This run uses the ASAP7 PDK with modified .lib files. The gates' delay, capacitance and power values were changed, so the results differ from those of the original ASAP7. The other PDK files (.lef, .gds, wire RC) are unchanged.

[src/rtl/matrix_drv_pkg.sv]
// Shared types and constants for the rotated 2x2 matrix-multiply driver.
// Provides the FSM state enum, frame/result sizing and the rotation helper.
package matrix_drv_pkg;

  typedef enum logic [2:0] {
    IDLE,
    SEND,
    WAIT,
    RECV,
    DONE
  } state_t;

  localparam int FRAME_BYTES  = 9;
  localparam int RESULT_WORDS = 4;
  localparam int ELEM_W       = 8;
  localparam int RES_W        = 17;

  localparam logic [1:0] ROT_ID  = 2'd0;
  localparam logic [1:0] ROT_CW  = 2'd1;
  localparam logic [1:0] ROT_180 = 2'd2;
  localparam logic [1:0] ROT_CCW = 2'd3;

  // Packing is row-major with x1 in the low byte.
  function automatic logic [4*ELEM_W-1:0] rotate(
    input logic [1:0]          code,
    input logic [4*ELEM_W-1:0] m
  );
    logic [ELEM_W-1:0] x1, x2, x3, x4;
    logic [4*ELEM_W-1:0] r;
    x1 = m[0*ELEM_W +: ELEM_W];
    x2 = m[1*ELEM_W +: ELEM_W];
    x3 = m[2*ELEM_W +: ELEM_W];
    x4 = m[3*ELEM_W +: ELEM_W];
    unique case (code)
      ROT_ID:  r = {x4, x3, x2, x1};
      ROT_CW:  r = {x2, x4, x1, x3};
      ROT_180: r = {x1, x2, x3, x4};
      ROT_CCW: r = {x3, x1, x4, x2};
      default: r = m;
    endcase
    return r;
  endfunction

endpackage

[src/rtl/matrix_rot_golden.sv]
// Combinational golden model: rotate A and B, then 2x2 unsigned multiply.
// Only instantiated when MATRIX_DRV_CHECK_EN is defined.
module matrix_rot_golden
  import matrix_drv_pkg::*;
(
  input  logic [1:0]              rot_a,
  input  logic [1:0]              rot_b,
  input  logic [4*ELEM_W-1:0]     mat_a,
  input  logic [4*ELEM_W-1:0]     mat_b,
  output logic [RESULT_WORDS*RES_W-1:0] expected
);

  logic [4*ELEM_W-1:0] ra;
  logic [4*ELEM_W-1:0] rb;

  function automatic logic [RES_W-1:0] dot(
    input logic [ELEM_W-1:0] p,
    input logic [ELEM_W-1:0] q,
    input logic [ELEM_W-1:0] r,
    input logic [ELEM_W-1:0] s
  );
    logic [2*ELEM_W-1:0] pq;
    logic [2*ELEM_W-1:0] rs;
    pq = (2*ELEM_W)'(p) * (2*ELEM_W)'(q);
    rs = (2*ELEM_W)'(r) * (2*ELEM_W)'(s);
    return RES_W'(pq) + RES_W'(rs);
  endfunction

  always_comb begin
    ra = rotate(rot_a, mat_a);
    rb = rotate(rot_b, mat_b);
    expected = '0;
    expected[0*RES_W +: RES_W] = dot(ra[7:0],   rb[7:0],
                                     ra[15:8],  rb[23:16]);
    expected[1*RES_W +: RES_W] = dot(ra[7:0],   rb[15:8],
                                     ra[15:8],  rb[31:24]);
    expected[2*RES_W +: RES_W] = dot(ra[23:16], rb[7:0],
                                     ra[31:24], rb[23:16]);
    expected[3*RES_W +: RES_W] = dot(ra[23:16], rb[15:8],
                                     ra[31:24], rb[31:24]);
  end

endmodule

[src/rtl/matrix_rot_driver.sv]
// Initiator for the rotated 2x2 multiply byte protocol: 9-byte frame out,
// four 17-bit results in. Define MATRIX_DRV_CHECK_EN to enable golden checking.
module matrix_rot_driver
  import matrix_drv_pkg::*;
#(
  parameter int TIMEOUT_CYCLES = 64
) (
  input  logic                          clk,
  input  logic                          rst,
  input  logic                          start,
  input  logic [1:0]                    rot_a,
  input  logic [1:0]                    rot_b,
  input  logic [4*ELEM_W-1:0]           mat_a,
  input  logic [4*ELEM_W-1:0]           mat_b,
  output logic                          busy,
  output logic [ELEM_W-1:0]             tx_data,
  output logic                          tx_valid,
  input  logic [RES_W-1:0]              rx_data,
  input  logic                          rx_valid,
  output logic [RESULT_WORDS*RES_W-1:0] res,
  output logic                          done,
  output logic                          timeout,
  output logic                          short_burst,
  output logic                          pass,
  output logic                          fail
);

  localparam int WAIT_W = $clog2(TIMEOUT_CYCLES + 1);
  localparam int FRAME_W = FRAME_BYTES * ELEM_W;

  state_t              state;
  logic [1:0]          ra_q;
  logic [1:0]          rb_q;
  logic [4*ELEM_W-1:0] ma_q;
  logic [4*ELEM_W-1:0] mb_q;
  logic [3:0]          bcnt;
  logic [1:0]          widx;
  logic [WAIT_W-1:0]   wcnt;
  logic [FRAME_W-1:0]  frame;
  logic [ELEM_W-1:0]   frame_byte;

  assign frame = {mb_q, ma_q, 4'b0, ra_q, rb_q};
  assign frame_byte = frame[bcnt*ELEM_W +: ELEM_W];

`ifdef MATRIX_DRV_CHECK_EN
  logic [RESULT_WORDS*RES_W-1:0] golden;
  logic                          match;

  matrix_rot_golden u_golden (
    .rot_a    (ra_q),
    .rot_b    (rb_q),
    .mat_a    (ma_q),
    .mat_b    (mb_q),
    .expected (golden)
  );

  // c3 is still on rx_data when the comparison is made.
  assign match = ({rx_data, res[3*RES_W-1:0]} == golden);
`endif

  always_ff @(posedge clk or posedge rst) begin
    if (rst) begin
      state       <= IDLE;
      ra_q        <= '0;
      rb_q        <= '0;
      ma_q        <= '0;
      mb_q        <= '0;
      bcnt        <= '0;
      widx        <= '0;
      wcnt        <= '0;
      busy        <= 1'b0;
      tx_data     <= '0;
      tx_valid    <= 1'b0;
      res         <= '0;
      done        <= 1'b0;
      timeout     <= 1'b0;
      short_burst <= 1'b0;
      pass        <= 1'b0;
      fail        <= 1'b0;
    end else begin
      done <= 1'b0;
      unique case (state)
        IDLE: begin
          if (start) begin
            ra_q        <= rot_a;
            rb_q        <= rot_b;
            ma_q        <= mat_a;
            mb_q        <= mat_b;
            res         <= '0;
            timeout     <= 1'b0;
            short_burst <= 1'b0;
            pass        <= 1'b0;
            fail        <= 1'b0;
            bcnt        <= '0;
            state       <= SEND;
          end
        end
        SEND: begin
          busy     <= 1'b1;
          tx_valid <= 1'b1;
          tx_data  <= frame_byte;
          bcnt     <= bcnt + 4'd1;
          if (bcnt == 4'(FRAME_BYTES - 1)) begin
            wcnt  <= '0;
            state <= WAIT;
          end
        end
        WAIT: begin
          tx_valid <= 1'b0;
          tx_data  <= '0;
          if (rx_valid) begin
            res[RES_W-1:0] <= rx_data;
            widx           <= 2'd1;
            state          <= RECV;
          end else if (wcnt == WAIT_W'(TIMEOUT_CYCLES - 1)) begin
            timeout <= 1'b1;
            fail    <= 1'b1;
            state   <= DONE;
          end else begin
            wcnt <= wcnt + 1'b1;
          end
        end
        RECV: begin
          if (!rx_valid) begin
            short_burst <= 1'b1;
            fail        <= 1'b1;
            state       <= DONE;
          end else begin
            res[widx*RES_W +: RES_W] <= rx_data;
            widx <= widx + 2'd1;
            if (widx == 2'(RESULT_WORDS - 1)) begin
`ifdef MATRIX_DRV_CHECK_EN
              pass <= match;
              fail <= !match;
`endif
              state <= DONE;
            end
          end
        end
        DONE: begin
          done  <= 1'b1;
          busy  <= 1'b0;
          state <= IDLE;
        end
        default: state <= IDLE;
      endcase
    end
  end

endmodule

[config.mk]
export PLATFORM = asap7
export DESIGN_NAME = matrix_rot_driver
export DESIGN_NICKNAME = d
export VERILOG_FILES = /design/src/rtl/matrix_drv_pkg.sv /design/src/rtl/matrix_rot_golden.sv /design/src/rtl/matrix_rot_driver.sv
export SDC_FILE = /design/constraint.sdc
export NUM_CORES = 1
export LEC_CHECK = 0
export ABC_CLOCK_PERIOD_IN_PS = 530
export BUFFER_PORTS_ARGS = -buffer_cell BUFx2_ASAP7_75t_R
export CAP_MARGIN = 10
export CORE_MARGIN = 2.5
export CORE_UTILIZATION = 51
export CORNER = TC
export DETAILED_ROUTE_END_ITERATION = 12
export GPL_ROUTABILITY_DRIVEN = 1
export MAX_ROUTING_LAYER = M5
export PLACE_DENSITY = 0.79
export SLEW_MARGIN = 20
export SYNTH_ARGS = -nofsm -noshare
export SYNTH_HDL_FRONTEND = slang
export SYNTH_HIERARCHICAL = 1
export SYNTH_MINIMUM_KEEP_SIZE = 0
export SYNTH_SLANG_ARGS = --single-unit
export TC_NLDM_LIB_FILES = /design/modified/asap7sc7p5t_AO_RVT_TT_nldm_211120.lib /design/modified/asap7sc7p5t_INVBUF_RVT_TT_nldm_220122.lib /design/modified/asap7sc7p5t_OA_RVT_TT_nldm_211120.lib /design/modified/asap7sc7p5t_SIMPLE_RVT_TT_nldm_211120.lib /design/modified/asap7sc7p5t_SEQ_RVT_TT_nldm_220123.lib
[constraint.sdc]
# times in ps, capacitances in fF
create_clock -name clk -period 530 [get_ports clk]
set_clock_uncertainty 10 [all_clocks]
set_input_delay 26.5 -clock clk [delete_from_list [all_inputs] [get_ports clk]]
set_output_delay 26.5 -clock clk [all_outputs]
set_load 1 [all_outputs]
[asap7_excerpts/config.mk]
# Excerpt of asap7/config.mk
# A value set with ?= is a default, which the design's own settings replace.
export DONT_USE_CELLS          = *x1p*_ASAP7* *xp*_ASAP7*
export DONT_USE_CELLS          += SDF* ICG*
export PLACE_DENSITY ?= 0.60
export MIN_ROUTING_LAYER       ?= M2
export MIN_CLK_ROUTING_LAYER   ?= M4
export MAX_ROUTING_LAYER       ?= M7
[asap7_excerpts/tech.lef]
# Excerpt of asap7/lef/asap7_tech_1x_201209.lef
LAYER M2
  TYPE ROUTING ;
  DIRECTION HORIZONTAL ;
  WIDTH 0.018 ;
  PITCH 0.045 0.036 ;
END M2
LAYER M3
  TYPE ROUTING ;
  DIRECTION VERTICAL ;
  PITCH 0.036 ;
  WIDTH 0.018 ;
END M3
LAYER M4
  TYPE ROUTING ;
  DIRECTION HORIZONTAL ;
  PITCH 0.048 ;
  WIDTH 0.024 ;
END M4
LAYER M5
  TYPE ROUTING ;
  DIRECTION VERTICAL ;
  PITCH 0.048 ;
  WIDTH 0.024 ;
END M5
LAYER M6
  TYPE ROUTING ;
  DIRECTION HORIZONTAL ;
  PITCH 0.064 ;
  WIDTH 0.032 ;
END M6
LAYER M7
  TYPE ROUTING ;
  DIRECTION VERTICAL ;
  PITCH 0.064 ;
  WIDTH 0.032 ;
  TYPE ROUTING ;
  DIRECTION VERTICAL ;
END M7
# Excerpt of asap7/lef/asap7sc7p5t_28_R_1x_220121a.lef
SITE asap7sc7p5t
  CLASS CORE ;
  SIZE 0.054 BY 0.270 ;
END asap7sc7p5t
[asap7_excerpts/setRC.tcl]
# Excerpt of asap7/setRC.tcl
# kohm/um and fF/um, for estimates until the routed wires are extracted.
set_layer_rc -layer M2 -resistance 4.62311E-02 -capacitance 1.84542E-01
set_layer_rc -layer M3 -resistance 3.63251E-02 -capacitance 1.53955E-01
set_layer_rc -layer M4 -resistance 2.03083E-02 -capacitance 1.89434E-01
set_layer_rc -layer M5 -resistance 1.93005E-02 -capacitance 1.71593E-01
set_layer_rc -layer M6 -resistance 1.18619E-02 -capacitance 1.76146E-01
set_layer_rc -layer M7 -resistance 1.25311E-02 -capacitance 1.47030E-01
set_wire_rc -signal -resistance 3.23151E-02 -capacitance 1.73323E-01
set_wire_rc -clock -resistance 5.13971E-02 -capacitance 1.44549E-01
[asap7_excerpts/modified/cells.lib]
/* modified .lib (not the original values) */
/* An excerpt, not the whole library; the values are the modified ones that the flow read. It holds,
   for a selection of cell families, the type with the most instances after synthesis. Some cells of
   the worst setup path after synthesis are included. Some of that path's arcs have their delay
   table, with only the index points near the path's slews and loads. Where several tables fit an
   arc's edges, the slowest sets its delay; tables that set no delay on this path are left out. The
   other tables are samples, cut to their first index points. Units and nominal conditions, the same
   in each file, are given once. Everything else is left out. */
/* /design/modified/asap7sc7p5t_AO_RVT_TT_nldm_211120.lib (modified) */
library (asap7sc7p5t_AO_RVT_TT_nldm_211120) {
  delay_model : table_lookup;
  capacitive_load_unit (1,ff);
  leakage_power_unit : "1pW";
  time_unit : "1ps";
  voltage_unit : "1V";
  nom_voltage : 0.7;
  lu_table_template (delay_template_7x7_x1) {
    variable_1 : input_net_transition;
    variable_2 : total_output_net_capacitance;
  }
  cell (AO22x1_ASAP7_75t_R) {
    area : 0.13122;
    leakage_power () {
      value : 160.125;
    }
    pin (Y) {
      direction : output;
      function : "(A1 * A2) + (B1 * B2)";
      timing () {
        related_pin : "A1";
        timing_sense : positive_unate;
        timing_type : combinational;
        cell_rise (delay_template_7x7_x1) {
          index_1 ("5, 10");
          index_2 ("0.72, 1.44");
          values ( \
            "31.6856, 37.0965", \
            "33.4706, 38.8775" \
          );
        }
      }
    }
    pin (A1) {
      direction : input;
      capacitance : 0.358355;
    }
    pin (A2) {
      direction : input;
      capacitance : 0.392233;
    }
    pin (B1) {
      direction : input;
      capacitance : 0.381055;
    }
    pin (B2) {
      direction : input;
      capacitance : 0.406504;
    }
  }
}
/* /design/modified/asap7sc7p5t_INVBUF_RVT_TT_nldm_220122.lib (modified) */
library (asap7sc7p5t_INVBUF_RVT_TT_nldm_211120) {
  lu_table_template (delay_template_7x7_x1) {
    variable_1 : input_net_transition;
    variable_2 : total_output_net_capacitance;
  }
  cell (BUFx2_ASAP7_75t_R) {
    area : 0.0729;
    leakage_power () {
      value : 193.725;
    }
    pin (Y) {
      direction : output;
      function : "A";
    }
    pin (A) {
      direction : input;
      capacitance : 0.475508;
    }
  }
  cell (BUFx3_ASAP7_75t_R) {
    area : 0.08748;
    pin (Y) {
      direction : output;
      function : "A";
      timing () {
        related_pin : "A";
        timing_sense : positive_unate;
        timing_type : combinational;
        cell_rise (delay_template_7x7_x1) {
          index_1 ("5, 10, 20");
          index_2 ("2.88, 5.76");
          values ( \
            "22.711, 28.1143", \
            "24.964, 30.3639", \
            "29.1464, 34.5101" \
          );
        }
      }
    }
    pin (A) {
      direction : input;
      capacitance : 0.560335;
    }
  }
  cell (BUFx4f_ASAP7_75t_R) {
    area : 0.11664;
    pin (Y) {
      direction : output;
      function : "A";
      timing () {
        related_pin : "A";
        timing_sense : positive_unate;
        timing_type : combinational;
        cell_rise (delay_template_7x7_x1) {
          index_1 ("10, 20, 40, 80");
          index_2 ("5.76, 11.52");
          values ( \
            "27.4774, 35.2197", \
            "31.6575, 39.3535", \
            "38.3273, 46.1212", \
            "47.3972, 55.1945" \
          );
        }
      }
    }
    pin (A) {
      direction : input;
      capacitance : 0.893729;
    }
  }
  cell (INVx1_ASAP7_75t_R) {
    area : 0.04374;
    leakage_power () {
      value : 84.412;
    }
    pin (Y) {
      direction : output;
      function : "!A";
      timing () {
        related_pin : "A";
        timing_sense : negative_unate;
        timing_type : combinational;
        cell_rise (delay_template_7x7_x1) {
          index_1 ("5, 10, 20");
          index_2 ("0.72, 1.44, 2.88");
          values ( \
            "6.97622, 9.93966, 15.7313", \
            "8.78635, 11.7321, 17.486", \
            "11.7091, 15.4213, 21.3762" \
          );
        }
      }
    }
    pin (A) {
      direction : input;
      capacitance : 0.619928;
    }
  }
}
/* /design/modified/asap7sc7p5t_OA_RVT_TT_nldm_211120.lib (modified) */
library (asap7sc7p5t_OA_RVT_TT_nldm_211120) {
  lu_table_template (delay_template_7x7_x1) {
    variable_1 : input_net_transition;
    variable_2 : total_output_net_capacitance;
  }
  power_lut_template (power_template_7x7_x1) {
    variable_1 : input_transition_time;
    variable_2 : total_output_net_capacitance;
  }
  cell (OA21x2_ASAP7_75t_R) {
    area : 0.10206;
    leakage_power () {
      value : 200.939;
    }
    pin (Y) {
      direction : output;
      function : "(A1 * B) + (A2 * B)";
      internal_power () {
        related_pin : "B";
        when : "(!A1 * A2)";
        rise_power (power_template_7x7_x1) {
          index_1 ("5, 10");
          index_2 ("1.44, 2.88, 5.76");
          values ( \
            "0.27976, 0.293279, 0.306996", \
            "0.273796, 0.286908, 0.300975" \
          );
        }
      }
    }
    pin (A1) {
      direction : input;
      capacitance : 0.604606;
    }
    pin (A2) {
      direction : input;
      capacitance : 0.637531;
    }
    pin (B) {
      direction : input;
      capacitance : 0.624193;
    }
  }
  cell (OAI21x1_ASAP7_75t_R) {
    area : 0.11664;
    pin (Y) {
      direction : output;
      function : "(!A1 * !A2) + (!B)";
      timing () {
        related_pin : "B";
        timing_sense : negative_unate;
        timing_type : combinational;
        when : "(!A1 * A2)";
        cell_rise (delay_template_7x7_x1) {
          index_1 ("20, 40");
          index_2 ("0.72, 1.44");
          values ( \
            "12.5755, 15.3456", \
            "16.7284, 20.6749" \
          );
        }
      }
    }
    pin (A1) {
      direction : input;
      capacitance : 1.21252;
    }
    pin (A2) {
      direction : input;
      capacitance : 1.03822;
    }
    pin (B) {
      direction : input;
      capacitance : 1.36325;
    }
  }
}
/* /design/modified/asap7sc7p5t_SIMPLE_RVT_TT_nldm_211120.lib (modified) */
library (asap7sc7p5t_SIMPLE_RVT_TT_nldm_211120) {
  lu_table_template (delay_template_7x7_x1) {
    variable_1 : input_net_transition;
    variable_2 : total_output_net_capacitance;
  }
  power_lut_template (power_template_7x7_x1) {
    variable_1 : input_transition_time;
    variable_2 : total_output_net_capacitance;
  }
  cell (AND2x2_ASAP7_75t_R) {
    area : 0.08748;
    leakage_power () {
      value : 161.769;
    }
    pin (Y) {
      direction : output;
      function : "(A * B)";
      timing () {
        related_pin : "A";
        timing_sense : positive_unate;
        timing_type : combinational;
        cell_rise (delay_template_7x7_x1) {
          index_1 ("5, 10");
          index_2 ("1.44, 2.88");
          values ( \
            "22.5648, 26.7258", \
            "23.9714, 28.1198" \
          );
        }
      }
    }
    pin (A) {
      direction : input;
      capacitance : 0.468826;
    }
    pin (B) {
      direction : input;
      capacitance : 0.510532;
    }
  }
  cell (NAND2x1_ASAP7_75t_R) {
    area : 0.08748;
    leakage_power () {
      value : 168.786;
    }
    pin (Y) {
      direction : output;
      function : "(!A) + (!B)";
      timing () {
        related_pin : "A";
        timing_sense : negative_unate;
        timing_type : combinational;
        cell_rise (delay_template_7x7_x1) {
          index_1 ("5, 10, 20");
          index_2 ("0.72, 1.44");
          values ( \
            "17.7448, 22.8136", \
            "20.6782, 25.9133", \
            "26.9337, 32.0702" \
          );
        }
      }
      internal_power () {
        related_pin : "B";
        rise_power (power_template_7x7_x1) {
          index_1 ("5, 10, 20");
          index_2 ("0.72, 1.44");
          values ( \
            "0.319927, 0.332653", \
            "0.307341, 0.317312", \
            "0.29489, 0.302476" \
          );
        }
      }
    }
    pin (A) {
      direction : input;
      capacitance : 0.831754;
    }
    pin (B) {
      direction : input;
      capacitance : 0.831878;
    }
  }
  cell (NOR2x1_ASAP7_75t_R) {
    area : 0.08748;
    leakage_power () {
      value : 88.6278;
    }
    pin (Y) {
      direction : output;
      function : "(!A * !B)";
    }
    pin (A) {
      direction : input;
      capacitance : 1.14155;
    }
    pin (B) {
      direction : input;
      capacitance : 1.15959;
    }
  }
  cell (NOR3x1_ASAP7_75t_R) {
    area : 0.16038;
    pin (Y) {
      direction : output;
      function : "(!A * !B * !C)";
      timing () {
        related_pin : "C";
        timing_sense : negative_unate;
        timing_type : combinational;
        cell_fall (delay_template_7x7_x1) {
          index_1 ("10, 20, 40, 80");
          index_2 ("2.88, 5.76");
          values ( \
            "23.1284, 33.7255", \
            "26.8439, 37.4308", \
            "34.7022, 45.3409", \
            "46.9545, 60.4772" \
          );
        }
      }
    }
    pin (A) {
      direction : input;
      capacitance : 1.50006;
    }
    pin (B) {
      direction : input;
      capacitance : 1.45716;
    }
    pin (C) {
      direction : input;
      capacitance : 1.40813;
    }
  }
  cell (OR3x1_ASAP7_75t_R) {
    area : 0.08748;
    leakage_power () {
      value : 106.689;
    }
    pin (Y) {
      direction : output;
      function : "(A) + (B) + (C)";
    }
    pin (A) {
      direction : input;
      capacitance : 0.668405;
    }
    pin (B) {
      direction : input;
      capacitance : 0.62496;
    }
    pin (C) {
      direction : input;
      capacitance : 0.625283;
    }
  }
  cell (OR4x1_ASAP7_75t_R) {
    area : 0.10206;
    pin (Y) {
      direction : output;
      function : "(A) + (B) + (C) + (D)";
      timing () {
        related_pin : "D";
        timing_sense : positive_unate;
        timing_type : combinational;
        cell_fall (delay_template_7x7_x1) {
          index_1 ("40, 80, 160");
          index_2 ("0.72, 1.44, 2.88, 5.76");
          values ( \
            "54.9903, 60.1964, 68.598, 82.7316", \
            "61.2585, 66.6272, 75.362, 89.7266", \
            "70.1366, 75.8221, 84.8876, 99.6769" \
          );
        }
      }
    }
    pin (A) {
      direction : input;
      capacitance : 0.673678;
    }
    pin (B) {
      direction : input;
      capacitance : 0.623596;
    }
    pin (C) {
      direction : input;
      capacitance : 0.618988;
    }
    pin (D) {
      direction : input;
      capacitance : 0.640972;
    }
  }
  cell (OR5x1_ASAP7_75t_R) {
    area : 0.11664;
    pin (Y) {
      direction : output;
      function : "(A) + (B) + (C) + (D) + (E)";
      timing () {
        related_pin : "A";
        timing_sense : positive_unate;
        timing_type : combinational;
        cell_rise (delay_template_7x7_x1) {
          index_1 ("10, 20, 40");
          index_2 ("0.72, 1.44");
          values ( \
            "23.3893, 27.4995", \
            "27.6256, 31.7051", \
            "34.0731, 38.2113" \
          );
        }
      }
    }
    pin (A) {
      direction : input;
      capacitance : 0.583827;
    }
    pin (B) {
      direction : input;
      capacitance : 0.530724;
    }
    pin (C) {
      direction : input;
      capacitance : 0.528847;
    }
    pin (D) {
      direction : input;
      capacitance : 0.529559;
    }
    pin (E) {
      direction : input;
      capacitance : 0.571717;
    }
  }
  cell (TIEHIx1_ASAP7_75t_R) {
    area : 0.04374;
    leakage_power () {
      value : 1.77997;
    }
    pin (H) {
      direction : output;
      function : "1";
    }
  }
}
/* /design/modified/asap7sc7p5t_SEQ_RVT_TT_nldm_220123.lib (modified) */
library (asap7sc7p5t_SEQ_RVT_TT_nldm_220123) {
  lu_table_template (delay_template_7x7) {
    variable_1 : input_net_transition;
    variable_2 : total_output_net_capacitance;
  }
  power_lut_template (passive_power_template_7x1) {
    variable_1 : input_transition_time;
  }
  cell (DFFASRHQNx1_ASAP7_75t_R) {
    area : 0.37908;
    leakage_power () {
      value : 357.808;
    }
    pin (QN) {
      direction : output;
      function : "IQN";
      timing () {
        related_pin : "CLK";
        timing_sense : non_unate;
        timing_type : rising_edge;
        cell_rise (delay_template_7x7) {
          index_1 ("5, 10");
          index_2 ("0.72, 1.44");
          values ( \
            "58.9789, 64.9435", \
            "60.9623, 66.9249" \
          );
        }
      }
    }
    pin (CLK) {
      direction : input;
      capacitance : 0.532334;
      internal_power () {
        when : "(!D * !RESETN * !SETN * !QN)";
        rise_power (passive_power_template_7x1) {
          index_1 ("5, 10");
          values ( \
            "0.38183, 0.377674" \
          );
        }
      }
    }
    pin (D) {
      direction : input;
      capacitance : 0.645931;
    }
    pin (RESETN) {
      direction : input;
      capacitance : 0.850758;
    }
    pin (SETN) {
      direction : input;
      capacitance : 1.24137;
    }
    ff (IQN,IQNN) {
      clear : "!SETN";
      clocked_on : "CLK";
      next_state : "!D";
      preset : "!RESETN";
    }
  }
}
The following results are with the modified .lib, not the original.
### After elaboration in Yosys (flattened, before gate mapping)

Cells that the tools add are included.

* bits in registers: 166
* latch bits: 0
* memory bits (writable): 0
* ROM bits: 0
* bits of input ports: 89
* output and inout bits: 83
* word-level logic and storage cells: 93
* memories: 0

* $add $sub $neg: 4
* $mul: 1
* div/mod/pow operators: 0
* order comparisons: 0
* equality and inequality tests: 17
* shift operators: 3
* mux-type cells: 33
* bitwise gates (word level): 0
* reductions and logical operators: 18

Operators with widths (number)
* 68-bit two-way mux: 2
* 51-bit case mux with 2 select lines: 1
* 72-bit by 8-bit variable part select with 8-bit output: 1
* 68-bit bitwise mux: 1
* 17-bit by 34-bit variable shift with 68-bit output, first input constant: 1
* 17-bit by 34-bit variable part select with 68-bit output: 1
* 17-bit case mux with 3 select lines: 1
* 7-bit negator with 34-bit output: 1
* 7-bit two-way mux: 3
* 3-bit two-way mux: 6
* 17-bit two-way mux: 1
* 2-bit inequality test, second input constant: 8
* 8-bit case mux with 2 select lines: 1
* 4-bit AND reduction: 4
* 7-bit case mux with 2 select lines: 1
* 3-bit case mux with 4 select lines: 1
* 2-bit nonzero test: 6
* 3-bit AND reduction: 3
* 1-bit case mux with 2 select lines: 4
* 4-bit case mux with 2 select lines: 1
* 7-bit by 1-bit adder with 7-bit output, second input constant: 1
* 7-bit by 6-bit == test with 1-bit output, second input constant: 1
* 2-bit by 5-bit multiplier with 7-bit output, second input constant: 1
* 3-bit by 2-bit == test with 1-bit output, second input constant: 2
* 16 further kinds: 23

### Longest topological paths before layout

* depth after elaboration: 6
* gate-level depth with buffers: 8
* depth with buffers taken out: 5

### Worst setup path before layout

Ideal clock, no wire load.

* path type: register to register
* from: register wcnt[0]
* to: register wcnt[2]
* setup time: 30.0 ps
* arrival time: 329.4 ps
* slack: 160.6 ps
* cell stages (with the launch flop): 8
* period minus slack after synthesis: 369.4 ps
* cell sequence: DFFASRHQNx1 -> BUFx4f -> OR5x1 -> BUFx3 -> NOR3x1 -> OR4x1 -> OR4x1 -> OAI21x1

* longest elaborated chain between the ends: 4

RTL lines
* from (decl): line matrix_rot_driver.sv:38 `logic [WAIT_W-1:0] wcnt;`
* from (signal assigned): line matrix_rot_driver.sv:120 `wcnt <= wcnt + 1'b1;`
* 7-bit by 1-bit adder with 7-bit output: line matrix_rot_driver.sv:120
* 7-bit two-way mux: line matrix_rot_driver.sv:115 `end else if (wcnt == WAIT_W'(TIMEOUT_CYCLES - 1)) begin`
* 7-bit two-way mux: line matrix_rot_driver.sv:111 `if (rx_valid) begin`
* 7-bit case mux with 2 select lines: line matrix_rot_driver.sv:82 `unique case (state)`

Several ways; a longest one is shown, not always the timed one. The select of a mux whose other input is x is not followed.
A chain may end at the register's enable or synchronous reset.

### Final worst setup path

* from: register state[0]
* to: register mb_q[1]

* longest elaborated chain between the ends: 2

RTL lines
* from (decl): line matrix_rot_driver.sv:31 `state_t state;`
* from (signal assigned): line matrix_rot_driver.sv:63 `state <= IDLE;`
* from (signal assigned): line matrix_rot_driver.sv:95 `state <= SEND;`
* from (signal assigned): line matrix_rot_driver.sv:105 `state <= WAIT;`
* 3-bit logical NOT: line matrix_rot_driver.sv:82
* 2-bit AND reduction (no line)
* to (signal assigned): line matrix_rot_driver.sv:88 `mb_q <= mat_b;`
* to (decl): line matrix_rot_driver.sv:35 `logic [4*ELEM_W-1:0] mb_q;`

Every way passes these cells.

### Use of the excerpt's cells after synthesis

Instances and area
* DFFASRHQNx1: number 166, area of all instances 62.927 um^2
* INVx1: number 100, area of all instances 4.374 um^2
* OA21x2: number 90, area of all instances 9.185 um^2
* NAND2x1: number 78, area of all instances 6.823 um^2
* AO22x1: number 44, area of all instances 5.774 um^2
* BUFx2: number 42, area of all instances 3.062 um^2
* AND2x2: number 37, area of all instances 3.237 um^2
* BUFx3: number 19, area of all instances 1.662 um^2
* OAI21x1: number 16, area of all instances 1.866 um^2
* OR3x1: number 13, area of all instances 1.137 um^2
* OR4x1: number 5, area of all instances 0.510 um^2
* NOR2x1: number 3, area of all instances 0.262 um^2
* NOR3x1: number 1, area of all instances 0.160 um^2
* BUFx4f: number 1, area of all instances 0.117 um^2
* OR5x1: number 1, area of all instances 0.117 um^2
* TIEHIx1: number 1, area of all instances 0.044 um^2
* other types (16): number 115, area of all instances 12.510 um^2
* all cells: number 732, area of all instances 113.768 um^2

### Worst setup path after synthesis, arc by arc

Ideal clock, no wire load.

* path type: register to register
* clock arrival at the launching flip-flop: 0.0 ps

Arc by arc
* DFFASRHQNx1: timing arc CLK to QN, transitions rise to rise, input transition 0.0 ps, output load 0.89 fF, arc delay 58.4 ps
* BUFx4f: timing arc A to Y, transitions rise to rise, input transition 24.0 ps, output load 5.83 fF, arc delay 33.1 ps
* OR5x1: timing arc A to Y, transitions rise to rise, input transition 21.9 ps, output load 0.56 fF, arc delay 27.3 ps
* BUFx3: timing arc A to Y, transitions rise to rise, input transition 13.6 ps, output load 5.01 fF, arc delay 30.5 ps
* NOR3x1: timing arc C to Y, transitions rise to fall, input transition 24.2 ps, output load 3.73 fF, arc delay 31.6 ps
* OR4x1: timing arc D to Y, transitions fall to fall, input transition 40.7 ps, output load 4.09 fF, arc delay 74.6 ps
* OR4x1: timing arc D to Y, transitions fall to fall, input transition 46.8 ps, output load 1.36 fF, arc delay 60.7 ps
* OAI21x1: timing arc B to Y, transitions fall to rise, input transition 24.2 ps, output load 0.65 fF, arc delay 13.1 ps

* arrival time: 329.4 ps
* data required time: 490.0 ps
* slack: 160.6 ps

The following results are with the modified .lib, not the original.
==> metrics.txt <==
# TYPE chip_impl_metric gauge
chip_impl_info{name="run_status",value="finished, final reports clean"} 1
chip_impl_info{name="combinational_family_with_the_most_area_after_synthesis",value="compound AO/OA/AOI/OAI gates"} 1
chip_impl_metric{name="wl",unit="mm"} 3.23
chip_impl_metric{name="drv.max_cap_violation_count",unit=""} 0
chip_impl_metric{name="post_synth_xor_area_fraction",unit="%"} 0
chip_impl_metric{name="die_y",unit="um"} 19.9
chip_impl_metric{name="dr.pass1.iters",unit=""} 4
chip_impl_metric{name="fin_util",unit="%"} 75.7
chip_impl_metric{name="post_synth_fa_ha_maj_area_fraction",unit="%"} 0
chip_impl_metric{name="timing.final.crit_period",unit="ps"} 484
chip_impl_metric{name="core_area",unit="um^2"} 217
chip_impl_info{name="timing.critical_path.cells",value="NAND2x2 -> OR3x1 -> BUFx6f -> NAND2x1 -> OA21x2 -> BUFx2"} 1
chip_impl_metric{name="crit_buf_inv",unit=""} 2
chip_impl_metric{name="grt_usage",unit="%"} 11.6
chip_impl_info{name="critical-path-slowest-cell",value="DFFASRHQNx1_ASAP7_75t_R"} 1
chip_impl_metric{name="grt_pass1_vias",unit=""} 8331
chip_impl_metric{name="power_leakage",unit="uW"} 0.156
chip_impl_metric{name="ctsHtreeMaxLevel",unit=""} 4
chip_impl_metric{name="tritoncts_buffers",unit=""} 17
chip_impl_metric{name="place_hpwl",unit="mm"} 1.99
chip_impl_metric{name="first_pass_grt_wire_length",unit="mm"} 4.51
chip_impl_metric{name="synth.avg_cell_area",unit="um^2"} 0.155
chip_impl_metric{name="fmax",unit="MHz"} 2070
chip_impl_metric{name="synthSimpleGateAreaFrac",unit="%"} 12.3
chip_impl_metric{name="measured_slew_at_the_worst_slew_check_pin",unit="ps"} 193
chip_impl_metric{name="final.setup.tns",unit="ps"} 0
chip_impl_metric{name="setup_viol",unit=""} 0
chip_impl_metric{name="clk-insertion-delay-late",unit="ps"} 110
chip_impl_metric{name="routed_via_density",unit=""} 6.49
chip_impl_info{name="critPathKind",value="reg -> reg"} 1
chip_impl_metric{name="final_net_count",unit=""} 1454
chip_impl_metric{name="placed_instances",unit=""} 1117
chip_impl_metric{name="synth-compound-area-share",unit="%"} 23.8
chip_impl_metric{name="route.vias.total",unit=""} 9648
chip_impl_metric{name="pre_cts_ws",unit="ps"} 88.1
chip_impl_metric{name="effective_utilization_at_floorplan",unit="%"} 52.5
chip_impl_metric{name="remaining_drc_errors",unit=""} 0
chip_impl_metric{name="worst-endpoint-required",unit="ps"} 608
chip_impl_info{name="critPathLaunchType",value="flop"} 1
chip_impl_metric{name="synth_seq_area_share",unit="%"} 55.3
chip_impl_metric{name="total_congestion_overflow",unit=""} 0
chip_impl_info{name="crit_family",value="simple AND/OR/NAND/NOR gates"} 1
chip_impl_metric{name="fin_crit_sh",unit="%"} 91.3
chip_impl_metric{name="cp_max_fo",unit=""} 51
chip_impl_info{name="worst_hold_path_type",value="in -> reg"} 1
chip_impl_metric{name="gp_congestion",unit=""} 0.650
chip_impl_metric{name="clkSlewWorstSetupHoldPaths",unit="ps"} 26
chip_impl_metric{name="synth.yosys.warnings",unit=""} 32
chip_impl_metric{name="netlist_area",unit="um^2"} 114
chip_impl_info{name="rsz0062_at_grt",value="no"} 1
chip_impl_info{name="clock_tree_from_tritoncts",value="built"} 1
chip_impl_metric{name="finalMaxSlewViolations",unit=""} 0
chip_impl_metric{name="cp_slowest_stage_delay",unit="ps"} 115
chip_impl_metric{name="boundaryPins",unit=""} 172
chip_impl_metric{name="clock_path_buffers",unit=""} 2
chip_impl_metric{name="area_of_the_die",unit="um^2"} 397
chip_impl_metric{name="ys_ff_latch",unit=""} 166
chip_impl_metric{name="mean_routed_wirelength_per_cell",unit="um"} 2.18
chip_impl_metric{name="irDropWorstVdd",unit="uV"} 4790
chip_impl_info{name="cp-end-kind",value="flop"} 1
chip_impl_info{name="clockRootBuffer",value="BUFx4_ASAP7_75t_R"} 1
chip_impl_metric{name="synth.lib_cells_used.distinct",unit=""} 32
chip_impl_metric{name="cts_post_setup_buffers_inserted",unit=""} 0
chip_impl_metric{name="cp_data_arrival_time",unit="ps"} 562
chip_impl_metric{name="slew-limit-headroom",unit="%"} 39.6
chip_impl_metric{name="drt.antenna.violating_nets",unit=""} 0
chip_impl_metric{name="die-width",unit="um"} 19.9
chip_impl_metric{name="final_cells",unit=""} 1486
chip_impl_metric{name="synthToLayoutAreaGrowth",unit="%"} 44.0
chip_impl_metric{name="largest_net_degree_at_the_start_of_global_routing",unit=""} 78
chip_impl_metric{name="hold_buffers_post_cts",unit=""} 231
chip_impl_metric{name="post_route_cells_drive_above_1_share",unit="%"} 50.8
chip_impl_metric{name="antenna_cells",unit=""} 0
chip_impl_metric{name="finalWorstSetupSlack",unit="ps"} 45.9
chip_impl_metric{name="drt-initial-drc-count",unit=""} 282
chip_impl_metric{name="core.rowCount",unit=""} 54
chip_impl_metric{name="power.density_cell_area",unit="nW/um^2"} 15100
chip_impl_metric{name="portBuffers",unit=""} 170
chip_impl_metric{name="syn_inst",unit=""} 732
chip_impl_metric{name="finalHoldViolCount",unit=""} 0
chip_impl_metric{name="cts_num_sinks",unit=""} 166
chip_impl_metric{name="power.total",unit="uW"} 2480
## logic make-up (layout without fill, tap and decap cells)
logic type / after synthesis / after routing
buffers and inverters: 165 / 646
and+or+nand+nor: 157 / 157
DFF: 166 / 166
AOI/OAI and AO/OA: 242 / 242
other: 2 / 167
## routing by layer
metal	vias to the layer above	global-route usage (%)	wire length (um)
M7	-	-	0
M6	0	-	0
M5	0	2.79	153
M4	104	3.41	409
M3	751	18.1	1650
M2	5249	19.3	1020
M1	3544	-	-
## where the power goes
part	total, uW	switching [uW]	internal [uW]
Clock	420	189	231
Sequential	909	106	803
Combinational	1150	404	748
## stage by stage
stage	cell area, um^2	hold slack, ps
after floorplan	121	31.3
after global placement	132	53.0
after detailed placement	132	53.2
after CTS	156	-56.3
after global routing	164	-1.22
final	164	5.50
## area by class of cell
| cell class | count | area (um^2) |
|---|---|---|
| Fill cell | 922 | 52.6 |
| Inverter | 100 | 4.43 |
| Multi-Input combinational cell | 399 | 41.1 |
| Tie cell | 167 | 7.30 |
| Timing Repair Buffer | 514 | 38.0 |
| Clock buffer | 17 | 3.37 |
| Tap cell | 108 | 3.15 |
| Clock inverter | 15 | 3.62 |
| Sequential cell | 166 | 62.9 |
## worst reg2reg max path: stages, from the launching register on
cell and delay (ps):
DFFASRHQNx1_ASAP7_75t_R 115, NAND2x2_ASAP7_75t_R 48, OR3x1_ASAP7_75t_R 81, BUFx6f_ASAP7_75t_R 63, NAND2x1_ASAP7_75t_R 81, OA21x2_ASAP7_75t_R 40
BUFx2_ASAP7_75t_R 26
## flip-flops by register name, summed over array words and instances (netlist names)
name         count
bcnt             4
busy             1
done             1
fail             1
ma_q            32
mb_q            32
ra_q             2
rb_q             2
res             68
short_burst      1
state            3
timeout          1
tx_data          8
tx_valid         1
wcnt             7
widx             2
## synthesized netlist by cell type
| library cell | n | area [um^2] |
|---|---|---|
| AND2x2_ASAP7_75t_R | 37 | 3.24 |
| AND3x1_ASAP7_75t_R | 14 | 1.22 |
| AND4x1_ASAP7_75t_R | 1 | 0.102 |
| AO21x1_ASAP7_75t_R | 42 | 3.67 |
| AO21x2_ASAP7_75t_R | 1 | 0.102 |
| AO221x1_ASAP7_75t_R | 7 | 1.02 |
| AO222x2_ASAP7_75t_R | 1 | 0.175 |
| AO22x1_ASAP7_75t_R | 44 | 5.77 |
| AO22x2_ASAP7_75t_R | 10 | 1.46 |
| AO32x1_ASAP7_75t_R | 19 | 2.22 |
| AO32x2_ASAP7_75t_R | 1 | 0.131 |
| AOI21x1_ASAP7_75t_R | 2 | 0.233 |
| BUFx2_ASAP7_75t_R | 42 | 3.06 |
| BUFx3_ASAP7_75t_R | 19 | 1.66 |
| BUFx4f_ASAP7_75t_R | 1 | 0.117 |
| BUFx6f_ASAP7_75t_R | 3 | 0.437 |
| DFFASRHQNx1_ASAP7_75t_R | 166 | 62.9 |
| INVx1_ASAP7_75t_R | 100 | 4.37 |
| NAND2x1_ASAP7_75t_R | 78 | 6.82 |
| NAND2x2_ASAP7_75t_R | 1 | 0.146 |
| NOR2x1_ASAP7_75t_R | 3 | 0.262 |
| NOR3x1_ASAP7_75t_R | 1 | 0.160 |
| OA211x2_ASAP7_75t_R | 1 | 0.117 |
| OA21x2_ASAP7_75t_R | 90 | 9.19 |
| OA22x2_ASAP7_75t_R | 8 | 1.17 |
| OAI21x1_ASAP7_75t_R | 16 | 1.87 |
| OR2x2_ASAP7_75t_R | 3 | 0.262 |
| OR3x1_ASAP7_75t_R | 13 | 1.14 |
| OR4x1_ASAP7_75t_R | 5 | 0.510 |
| OR5x1_ASAP7_75t_R | 1 | 0.117 |
| TIEHIx1_ASAP7_75t_R | 1 | 0.0437 |
| TIELOx1_ASAP7_75t_R | 1 | 0.0437 |
## cells in the final DEF, fill, tap and decap left out
cell type	n
TIELOx1_ASAP7_75t_R	1
INVx1_ASAP7_75t_R	99
CKINVDCx11_ASAP7_75t_R	1
AO21x2_ASAP7_75t_R	1
AO22x1_ASAP7_75t_R	44
BUFx10_ASAP7_75t_R	16
AND2x2_ASAP7_75t_R	37
AO222x2_ASAP7_75t_R	1
NAND2x2_ASAP7_75t_R	1
CKINVDCx8_ASAP7_75t_R	6
AND3x1_ASAP7_75t_R	14
NOR2x1_ASAP7_75t_R	3
BUFx4_ASAP7_75t_R	1
BUFx6f_ASAP7_75t_R	5
CKINVDCx6p67_ASAP7_75t_R	1
BUFx2_ASAP7_75t_R	506
BUFx8_ASAP7_75t_R	1
AO32x2_ASAP7_75t_R	1
AO21x1_ASAP7_75t_R	42
NOR3x1_ASAP7_75t_R	1
NAND2x1_ASAP7_75t_R	78
OA21x2_ASAP7_75t_R	90
OA22x2_ASAP7_75t_R	8
DFFASRHQNx1_ASAP7_75t_R	166
OR4x1_ASAP7_75t_R	5
AOI21x1_ASAP7_75t_R	2
INVx5_ASAP7_75t_R	7
AO22x2_ASAP7_75t_R	10
OAI21x1_ASAP7_75t_R	16
OR3x1_ASAP7_75t_R	13
AO221x1_ASAP7_75t_R	7
OR5x1_ASAP7_75t_R	1
OR2x2_ASAP7_75t_R	3
AO32x1_ASAP7_75t_R	19
OA211x2_ASAP7_75t_R	1
AND4x1_ASAP7_75t_R	1
CKINVDCx10_ASAP7_75t_R	1
BUFx3_ASAP7_75t_R	2
TIEHIx1_ASAP7_75t_R	166
## final timing paths
path / from / to / slack (ps) / cells past startpoint
worst max-delay path: state[0] / mb_q[1] / 46 / 6
worst min-delay path: rot_b[1] / rb_q[1] / 6 / 5
worst max register to register: state[0] / mb_q[1] / 46 / 6
worst min register to register: tx_valid / tx_valid / 58 / 1
max in group asynchronous: rst / res[58] / 413 / 6
min in group asynchronous: rst / mb_q[14] / 12 / 6
No activity file was read; power rests on OpenSTA's default activity.
